--- config.mk ---
export PLATFORM = asap7
export DESIGN_NAME = serial_add_ctrl
export DESIGN_NICKNAME = d
export VERILOG_FILES = /design/src/rtl/serial_add_pkg.sv /design/src/rtl/serial_add_ctrl_fa_cell.sv /design/src/rtl/serial_add_ctrl.sv
export SDC_FILE = /design/constraint.sdc
export NUM_CORES = 1
export LEC_CHECK = 0
export BUFFER_PORTS_ARGS = -buffer_cell BUFx2_ASAP7_75t_R
export CAP_MARGIN = 25
export CORE_UTILIZATION = 61
export CORNER = WC
export DETAILED_ROUTE_END_ITERATION = 7
export GPL_ROUTABILITY_DRIVEN = 0
export HOLD_SLACK_MARGIN = 15.0
export PLACE_DENSITY = 0.84
export SLEW_MARGIN = 20
export SYNTH_ARGS = -nofsm -noshare
export SYNTH_HDL_FRONTEND = slang
export SYNTH_SLANG_ARGS = --single-unit
--- constraint.sdc ---
# times in ps, capacitances in fF
create_clock -name clk -period 690 [get_ports clk]
set_clock_uncertainty 10 [all_clocks]
set_input_delay 138 -clock clk [delete_from_list [all_inputs] [get_ports clk]]
set_output_delay 138 -clock clk [all_outputs]
set_load 5 [all_outputs]
--- src/rtl/serial_add_pkg.sv ---
// serial_add_pkg: shared state encoding and sizing helpers for the bit-serial adder
package serial_add_pkg;

    typedef enum logic [1:0] {
        IDLE = 2'd0,
        RUN  = 2'd1,
        DONE = 2'd2
    } state_t;

    localparam int MIN_WIDTH = 2;
    localparam int MAX_WIDTH = 32;

    // Bit-counter width: enough to index WIDTH-1, never less than one bit
    function automatic int cnt_width(input int w);
        return (w < 2) ? 1 : $clog2(w);
    endfunction

endpackage

--- src/rtl/serial_add_ctrl_fa_cell.sv ---
// fa_cell: one-bit full adder reused by the serial adder on every RUN cycle
module fa_cell (
    input  logic x,
    input  logic y,
    input  logic ci,
    output logic s,
    output logic co
);

    assign s  = x ^ y ^ ci;
    assign co = (x & y) | (ci & (x ^ y));

endmodule

--- src/rtl/serial_add_ctrl.sv ---
// serial_add_ctrl: LSB-first bit-serial adder, one full-adder step per RUN cycle.
// Optional signed-overflow output enabled by defining SERIAL_ADD_OVF_EN.
import serial_add_pkg::*;

module serial_add_ctrl #(
    parameter int WIDTH = 8
) (
    input  logic             clk,
    input  logic             rst_n,
    input  logic             start,
    input  logic [WIDTH-1:0] a,
    input  logic [WIDTH-1:0] b,
    input  logic             cin,
    output logic             busy,
    output logic             done,
    output logic [WIDTH-1:0] sum,
    output logic             cout
`ifdef SERIAL_ADD_OVF_EN
    ,
    output logic             ovf
`endif
);

    localparam int CW = cnt_width(WIDTH);

    state_t          state, next_state;
    logic [WIDTH-1:0] sh_a, sh_b;
    logic [WIDTH-2:0] psum;
    logic [WIDTH-1:0] psum_next;
    logic             carry;
    logic [CW-1:0]    cnt;
    logic             fa_s, fa_co;
    logic             accept, last;

    assign accept    = (state == IDLE) && start;
    assign last      = (state == RUN) && (cnt == CW'(WIDTH - 1));
    // The sum bit of this step lands in the MSB; the oldest bit falls out at [0]
    assign psum_next = {fa_s, psum};

    fa_cell u_fa (
        .x  (sh_a[0]),
        .y  (sh_b[0]),
        .ci (carry),
        .s  (fa_s),
        .co (fa_co)
    );

    // State register
    always_ff @(posedge clk or negedge rst_n) begin
        if (!rst_n) state <= IDLE;
        else        state <= next_state;
    end

    // Next-state: IDLE waits for start, RUN lasts WIDTH cycles, DONE lasts one
    always_comb begin
        next_state = state;
        case (state)
            IDLE:    next_state = start ? RUN : IDLE;
            RUN:     next_state = last ? DONE : RUN;
            DONE:    next_state = IDLE;
            default: next_state = IDLE;
        endcase
    end

    // Status outputs decoded from the state
    always_comb begin
        busy = (state != IDLE);
        done = (state == DONE);
    end

    // Operand shift registers, carry, partial sum and bit counter
    always_ff @(posedge clk or negedge rst_n) begin
        if (!rst_n) begin
            sh_a  <= '0;
            sh_b  <= '0;
            psum  <= '0;
            carry <= 1'b0;
            cnt   <= '0;
        end else if (accept) begin
            sh_a  <= a;
            sh_b  <= b;
            psum  <= '0;
            carry <= cin;
            cnt   <= '0;
        end else if (state == RUN) begin
            sh_a  <= sh_a >> 1;
            sh_b  <= sh_b >> 1;
            psum  <= psum_next[WIDTH-1:1];
            carry <= fa_co;
            cnt   <= last ? cnt : cnt + 1'b1;
        end
    end

    // Result registers load only on the final RUN step so partial sums never show
    always_ff @(posedge clk or negedge rst_n) begin
        if (!rst_n) begin
            sum  <= '0;
            cout <= 1'b0;
        end else if (last) begin
            sum  <= psum_next;
            cout <= fa_co;
        end
    end

`ifdef SERIAL_ADD_OVF_EN
    // On the last step the carry register holds the carry into the MSB
    always_ff @(posedge clk or negedge rst_n) begin
        if (!rst_n)    ovf <= 1'b0;
        else if (last) ovf <= carry ^ fa_co;
    end
`endif

endmodule
==> impl_metrics.py, run 1 <==
metrics = {
    "critical_path": {
        "worstPathMaxFanout": 16,
        "r2r_cells": 5,
        "required_ps": 542,
        "start_kind": "flop",
        "crit_type": "reg2out",
        "endpoint_kind": "output pin",
        "rr_startpoint": "state[0]",
        "r2r-end": "sh_a[5]",
        "cp-endpoint": "done",
        "crit_arrival_ps": 446,
        "reg2reg_slack_ps": 202,
        "cp-startpoint": "state[1]",
    },
    "timing": {
        "drv_slew": 0,
        "finalSetupTns_ps": 0,
        "final-setup-viol-count": 0,
        "rsz0062_at_grt": "false",
        "worst_pin_slew_ps": 224,
        "fin_crit_ps": 594,
        "min_period_over_period_pct": 86.1,
        "relSlewSlack_pct": 29.9,
        "max_freq_mhz": 1680,
        "hold_viol_final": 0,
    },
    "power": {
        "seq_power_share_pct": 39.1,
        "comb_power_share_pct": 47.5,
        "power_switching_share_pct": 37.7,
        "clockPowerShare_pct": 13.4,
        "power.internal_uw": 152,
        "p_leak_uw": 0.246,
        "power.density_mw_per_mm2": 7950,
        "vdd_drop_max_uv": 2590,
        "p_switching_uw": 92.2,
    },
    "finish": {
        "nNetsFinal": 238,
        "seqCellArea_sq_um": 14.4,
        "final_util_pct": 77.1,
        "n_antenna_cell": 0,
        "multi_input_area_sq_um": 7.93,
        "synthToLayoutAreaGrowth_pct": 19.2,
        "postLayoutCellArea_sq_um": 30.8,
        "drive_above_1_share_pct": 33.5,
        "nFillCells": 194,
    },
    "yosys": {
        "yosys_warnings": 1,
        "synth.distinct_cells": 25,
        "ys_ff_latch": 38,
        "synth_cells": 159,
        "yosysSeqAreaShare_pct": 55.8,
        "synthFlopType": "DFFASRHQNx1",
        "synth_area_per_cell_sq_um": 0.162,
        "synth_area_sq_um": 25.8,
        "ys_async_sr_fraction_pct": 100,
    },
    "floorplan": {
        "initial_utilization_pct": 64.7,
        "die_w_um": 8.50,
        "num_rows": 23,
        "pin_count": 31,
        "die_area_sq_um": 72.3,
        "core_sq_um": 39.9,
        "die_y_um": 8.50,
    },
    "placed_design": {
        "portBuffers": 30,
        "placed_area_sq_um": 29.2,
        "post-dp-hpwl_um": 312,
    },
    "clock_tree": {
        "clock-root-buffer": "BUFx2",
        "cts_buffers": 5,
        "cts.clk_slew.worst_paths_ps": 53,
        "htree_levels": 2,
        "cts.sinks": 38,
        "hold_buffers": 0,
        "cts_max_path_buffers": 2,
        "clkLatencyLatePin_ps": 79,
        "cts_tree": "done",
        "postCtsSetupBuffers": 0,
        "cts_resized": 0,
    },
    "detailed_routing": {
        "first_pass_iters": 4,
        "vias_per_cell": 6.69,
        "totalWireLength_um": 445,
        "drtIter0Drc": 63,
        "postRouteAntennaNets": 0,
        "vias": 1767,
        "drc": 0,
        "wl_per_cell_um": 1.69,
    },
    "hold_path": {
        "min_path_type": "in2async",
    },
    "global_routing": {
        "overflow": 0,
        "grt_pass1_vias": 1601,
        "grt_max_degree": 39,
        "gr-usage-all-layers_pct": 8.11,
        "grt_pass1_wl_um": 703,
    },
    "run": {
        "maxCapViolCount": 0,
    },
    "outcome": {
        "status": "completed",
    },
}
==> power by group through the flow <==
| stage | Clock (uW) | Sequential (uW) | Combinational (uW) |
|---|---|---|---|
| final | 32.9 | 95.7 | 116 |
| after global routing | 34.5 | 96.9 | 121 |
| after CTS | 33.3 | 95.6 | 113 |
| after detailed placement | 0 | 97.1 | 112 |
| after global placement | 0 | 96.7 | 110 |
| after floorplan | 0 | 91.6 | 114 |
==> worst min-delay path by stage <==
stage	startpoint	end	slack, ps	cells past startpoint
6_report	rst_n	cnt[2]	34	1
5_1_grt	rst_n	sum[0]	30	1
4_1_cts	a[7]	sh_a[7]	71	2
3_5_place_dp	psum[0]	psum[0]	94	2
3_3_place_gp	psum[0]	psum[0]	91	2
2_1_floorplan	sh_a[7]	sh_a[7]	98	2
==> critical path, cell delays in order, from the launching register on <==
cell         delay, ps
DFFASRHQNx1        167
INVx1              101
AND2x2              57
BUFx2               43
==> routing by layer <==
layer  global-route usage, %  wire [um]
M7                         0          0
M6                         0          0
M5                      3.94         29
M2                      17.7        146
M3                      15.4        215
M4                      3.22         55
==> synthesized netlist by cell type (all sizes together) (2+ instances only) <==
master | number | area share (%)
NAND2 | 2 | 0.68
AO222 | 15 | 10
AOI211 | 2 | 1.4
AO21 | 3 | 1.0
NOR2 | 2 | 0.68
OA21 | 9 | 3.6
AND2 | 2 | 0.68
INV | 38 | 6.5
BUF | 20 | 6.8
OAI21 | 3 | 1.4
DFFASRHQN | 38 | 56
OR5 | 9 | 4.1
AO32 | 7 | 3.2
==> layout make-up <==
type                       count  area share, %
clock buffer                   8           2.89
inverter                      38           5.45
multi-input combinational     62           25.8
sequential                    38           46.8
tap                           46           4.36
tie                           38           5.40
timing repair buffer          34           9.29
==> metrics by stage <==
step                power [uW]  hold slack (ps)  setup WS [ps]  std cells
finish                     245             33.9           95.8        264
global route               253             30.1           79.1        264
CTS                        241             70.6           96.7        260
detailed placement         209             93.7            194        252
global placement           207             91.5            200        252
floorplan                  206             97.8            284        196
==> logic make-up after synthesis <==
| kind of cell | after synthesis | share of synthesized area, % |
|---|---|---|
| AO/OA/AOI/OAI | 42 | 22.4 |
| adder cells (fa/ha/maj) | 1 | 0.791 |
| buffers and inverters | 58 | 13.3 |
| flip-flops | 38 | 55.8 |
| other | 1 | 0.169 |
| AND/OR/NAND/NOR | 19 | 7.57 |
==> state kept, by name (all words and copies together), names as in the netlist <==
signal	flops
sh_b	8
cout	1
psum	7
sum	8
cnt	3
carry	1
state	2
sh_a	8
==> cells in the final DEF (no fill, tap or decap), drive strengths merged <==
cell	instances
BUF	42
DFFASRHQN	38
TIEHI	38
INV	38
AO222	15
OA21	9
OR5	9
AO32	7
OAI21	3
AO21	3
NOR2	2
AND2	2
NAND2	2
AOI211	2
AND4	1
OR2	1
AND3	1
OR3	1
AOI21	1
OA211	1
OA31	1
FA	1
Power figures use the tool's default switching activity.
==> run 2: changes to the inputs <==
PLACE_DENSITY = 0.89   (was 0.84)
==> impl_metrics.py, run 2 (synthesis results as in run 1) <==
metrics = {
    "floorplan": {
        "num_rows": 23,
        "core_sq_um": 39.9,
        "initial_utilization_pct": 64.7,
        "die_area_sq_um": 72.3,
        "pin_count": 31,
        "die_w_um": 8.50,
        "die_y_um": 8.50,
    },
    "detailed_routing": {
        "vias": 1739,
        "postRouteAntennaNets": 0,
        "vias_per_cell": 6.61,
        "wl_per_cell_um": 1.67,
        "first_pass_iters": 3,
        "totalWireLength_um": 438,
        "drc": 0,
        "drtIter0Drc": 49,
    },
    "placed_design": {
        "place_inst": 252,
        "post-dp-hpwl_um": 312,
        "placed_area_sq_um": 29.2,
        "portBuffers": 30,
    },
    "finish": {
        "nFillCells": 191,
        "largest_registers": "sh_a x8, sh_b x8, sum x8",
        "synthToLayoutAreaGrowth_pct": 17.2,
        "nNetsFinal": 238,
        "multi_input_area_sq_um": 7.93,
        "instances_no_fill": 263,
        "seqCellArea_sq_um": 14.4,
        "n_antenna_cell": 0,
        "drive_above_1_share_pct": 33.2,
        "postLayoutCellArea_sq_um": 30.2,
        "mostFrequentLayoutCells": "DFFASRHQNx1, TIEHIx1, INVx1, BUFx2, AO222x2",
    },
    "critical_path": {
        "crit_type": "reg2out",
        "worstPathMaxFanout": 16,
        "start_kind": "flop",
        "endpoint_kind": "output pin",
        "crit_arrival_ps": 445,
        "reg2reg_slack_ps": 179,
        "required_ps": 542,
    },
    "run": {
        "maxCapViolCount": 0,
    },
    "global_routing": {
        "grt_pass1_wl_um": 717,
        "overflow": 0,
        "grt_max_degree": 39,
        "grt_pass1_vias": 1585,
        "gr-usage-all-layers_pct": 8.05,
    },
    "clock_tree": {
        "cts_tree": "done",
        "cts_max_path_buffers": 2,
        "clock-root-buffer": "BUFx2",
        "cts_buffers": 5,
        "cts_resized": 0,
        "postCtsSetupBuffers": 0,
        "htree_levels": 2,
        "hold_buffers": 0,
        "cts.sinks": 38,
        "clkLatencyLatePin_ps": 76,
        "cts.clk_slew.worst_paths_ps": 47,
    },
    "timing": {
        "rsz0062_at_grt": "false",
        "relSlewSlack_pct": 29.0,
        "fin_hold_ws_ps": 49.0,
        "worst_pin_slew_ps": 227,
        "fin_crit_ps": 593,
        "drv_slew": 0,
        "max_freq_mhz": 1690,
        "min_period_over_period_pct": 85.9,
        "final-setup-viol-count": 0,
        "hold_viol_final": 0,
        "finalSetupTns_ps": 0,
    },
    "power": {
        "vdd_drop_max_uv": 2440,
        "power.density_mw_per_mm2": 7720,
        "p_leak_uw": 0.234,
    },
    "hold_path": {
        "min_path_type": "in2async",
    },
    "outcome": {
        "status": "completed",
    },
}
run 2: cell types whose count changed in the layout (fill, tap and decap cells not counted), sizes merged:
| cell | previous run | this run |
|---|---|---|
| BUF | 42 | 41 |
run 2: per-layer routing:
metal | wire length [um] | GRT usage [%] | vias up
M3 | 211 | 15.0 | 143
M4 | 58 | 3.10 | 24
M5 | 29 | 3.31 | 0
M6 | 0 | 0 | 0
M7 | 0 | 0 | -
M2 | 138 | 18.6 | 944
M1 | - | - | 628
run 2: per-stage QoR:
stage	worst slack (ps)	power, uW	utilization [%]
floorplan	284	206	-
global placement	202	206	73.2
detailed placement	194	209	73.2
CTS	101	231	74.5
global route	77.3	241	75.8
finish	97.4	234	75.8
run 2: path summary, 6_finish.rpt:
check | from | end | depth (start not counted)
max in group asynchronous | rst_n | sh_a[6] | 3
setup reg to reg | state[0] | sh_b[6] | 5
min in group clk | a[7] | sh_a[7] | 2
hold reg to reg | psum[0] | psum[0] | 2
hold / removal | rst_n | sum[1] | 1
setup / recovery | state[1] | done | 3
run 2: area by class of cell:
type / count / share of cell area (%)
Clock buffer: 7 / 1.69
Inverter: 38 / 5.54
Multi-Input combinational cell: 62 / 26.2
Sequential cell: 38 / 47.6
Tap cell: 46 / 4.44
Tie cell: 38 / 5.50
Timing Repair Buffer: 34 / 8.97
run 2: power by group:
group,internal (uW),switching (uW)
clock,7.99,14.9
combinational,53.5,61.1
sequential,80.6,15.1
run 2: worst max-delay path, stage by stage (launching register included):
cell and delay, ps:
DFFASRHQNx1 165, INVx1 105, AND2x2 55, BUFx2 42
==> run 3: changes to the inputs <==
SYNTH_HIERARCHICAL = 1   (was default)
SYNTH_MINIMUM_KEEP_SIZE = 0   (was default)
==> impl_metrics.py, run 3 <==
metrics = {
    "yosys": {
        "ys_ff_latch": 38,
        "synth_compound_area_share_pct": 21.5,
        "synth_area_sq_um": 25.4,
        "yosys_warnings": 33,
        "synth_simple_gate_area_share_pct": 7.92,
        "yosysMostFrequentCell": "DFFASRHQNx1",
        "synthFlopType": "DFFASRHQNx1",
        "ys_async_sr_fraction_pct": 100,
        "synth_area_per_cell_sq_um": 0.164,
        "synthTopCellsByArea": "DFFASRHQNx1, AO222x2, INVx1",
        "synthXorXnorAreaFrac_pct": 0,
        "synth_top_area_cell": "DFFASRHQNx1",
        "synth_common_cells": "DFFASRHQNx1, INVx1, AO222x2, OR4x1",
        "yosysSeqAreaShare_pct": 56.7,
        "synth.distinct_cells": 27,
        "synth_cells": 155,
        "synthAdderAreaFrac_pct": 0.804,
        "synth_comb_area_leader": "compound AO/OA/AOI/OAI gates",
        "netlist.area_leader.share_pct": 56.7,
    },
    "power": {
        "vdd_drop_max_uv": 2710,
        "p_leak_uw": 0.249,
        "power.density_mw_per_mm2": 8020,
    },
    "floorplan": {
        "die_w_um": 8.45,
        "die_area_sq_um": 71.4,
        "die_y_um": 8.45,
        "num_rows": 23,
        "pin_count": 31,
        "initial_utilization_pct": 63.6,
        "core_sq_um": 39.9,
    },
    "global_routing": {
        "grt_pass1_vias": 1611,
        "overflow": 0,
        "grt_max_degree": 39,
        "gr-usage-all-layers_pct": 8.27,
        "grt_pass1_wl_um": 721,
    },
    "hold_path": {
        "min_path_type": "in2async",
    },
    "critical_path": {
        "crit_arrival_ps": 443,
        "slowest_delay_ps": 164,
        "required_ps": 542,
        "reg2reg_slack_ps": 229,
        "worstPathMaxFanout": 15,
        "crit_type": "reg2out",
        "r2r-end": "sh_a[3]",
        "start_kind": "flop",
        "cp_num_buf_inv": 2,
        "cp-startpoint": "state[1]",
        "endpoint_kind": "output pin",
        "slowest_stage": "DFFASRHQNx1",
        "rr_startpoint": "state[0]",
        "worstPathCellList": "INVx1, AND2x2, BUFx2",
        "path_delay_family": "flip-flops",
        "r2r_cells": 5,
    },
    "placed_design": {
        "portBuffers": 30,
        "placed_area_sq_um": 29.0,
        "post-dp-hpwl_um": 326,
    },
    "timing": {
        "relSlewSlack_pct": 39.0,
        "worst_pin_slew_ps": 195,
        "hold_viol_final": 0,
        "final-setup-viol-count": 0,
        "fin_crit_ps": 591,
        "max_freq_mhz": 1690,
        "finalSetupTns_ps": 0,
        "min_period_over_period_pct": 85.7,
        "drv_slew": 0,
        "rsz0062_at_grt": "false",
    },
    "detailed_routing": {
        "first_pass_iters": 4,
        "postRouteAntennaNets": 0,
        "highest_layer": "M5",
        "vias": 1689,
        "m4RoutedLength_um": 58,
        "wl_per_cell_um": 1.76,
        "dr_wl_m3_um": 236,
        "wl_m2_um": 138,
        "totalWireLength_um": 464,
        "drc": 0,
        "drtIter0Drc": 85,
        "vias_per_cell": 6.42,
    },
    "clock_tree": {
        "htree_levels": 2,
        "hold_buffers": 0,
        "clkLatencyLatePin_ps": 78,
        "cts.clk_slew.worst_paths_ps": 53,
        "cts_resized": 0,
        "cts_buffers": 5,
        "cts.sinks": 38,
        "cts_tree": "done",
        "cts_max_path_buffers": 2,
        "clock-root-buffer": "BUFx2",
        "postCtsSetupBuffers": 0,
    },
    "outcome": {
        "status": "completed",
    },
    "finish": {
        "mostFrequentLayoutCells": "DFFASRHQNx1, TIEHIx1, BUFx2, INVx1, AO222x2",
        "nNetsFinal": 237,
        "nFillCells": 184,
        "n_antenna_cell": 0,
        "postLayoutCellArea_sq_um": 30.5,
        "synthToLayoutAreaGrowth_pct": 20.0,
        "largest_registers": "sh_a x8, sh_b x8, sum x8",
        "drive_above_1_share_pct": 35.5,
    },
    "run": {
        "maxCapViolCount": 0,
    },
}
==> run 3: cell types whose count changed in the layout (fill, tap and decap cells not counted), moves of 2 or more <==
cell / before / now
OR5x1: 8 / 0
INVx1: 37 / 35
AO22x2: 0 / 2
OR4x1: 0 / 10
OAI21x1: 3 / 1
AO21x1: 3 / 1
BUFx3: 2 / 0
AOI211x1: 2 / 0
INVx3: 0 / 2
==> run 3: worst max-delay path by stage <==
stage | depth (start not counted) | slack [ps] | to
after global placement | 3 | 210 | done
after detailed placement | 3 | 197 | done
after floorplan | 3 | 299 | done
after CTS | 3 | 102 | done
final | 3 | 99 | done
after global routing | 3 | 81 | done
==> run 3: where the power goes <==
part	total (uW)	switching, uW	internal [uW]
Combinational	118	63.6	54.7
Clock	31.1	15.7	15.4
Sequential	94.8	14.1	80.6
==> run 3: final cells by class <==
type	count	area [sq um]	share of cell area (%)
Timing Repair Buffer	34	2.80	9.19
Inverter	38	1.76	5.79
Tie cell	38	1.66	5.45
Sequential cell	38	14.4	47.3
Tap cell	46	1.34	4.40
Multi-Input combinational cell	61	7.68	25.2
Clock buffer	8	0.816	2.68
==> run 3: per-layer routing <==
| metal | vias up | track usage, % |
|---|---|---|
| M3 | 139 | 16.1 |
| M7 | - | 0 |
| M5 | 0 | 3.65 |
| M4 | 24 | 3.84 |
| M6 | 0 | 0 |
| M2 | 908 | 17.4 |
| M1 | 618 | - |
==> run 3: metrics by stage <==
stage,util (%),cells,power (uW),hold WS [ps],worst slack (ps)
3_3_place_gp,72.8,251,206,89.6,210
4_1_cts,74.8,259,240,69.8,102
6_report,76.4,263,244,41.4,99.0
5_1_grt,76.4,263,252,37.3,80.9
3_5_place_dp,72.8,251,210,89.9,197
2_1_floorplan,-,192,202,86.7,299
==> run 3: logic make-up (layout without fill, tap and decap cells) <==
family,after synthesis,after routing
fa+ha+maj,1,1
other cells,1,38
compound gates,39,39
flops,38,38
simple gates,21,21
buf+inv,55,80
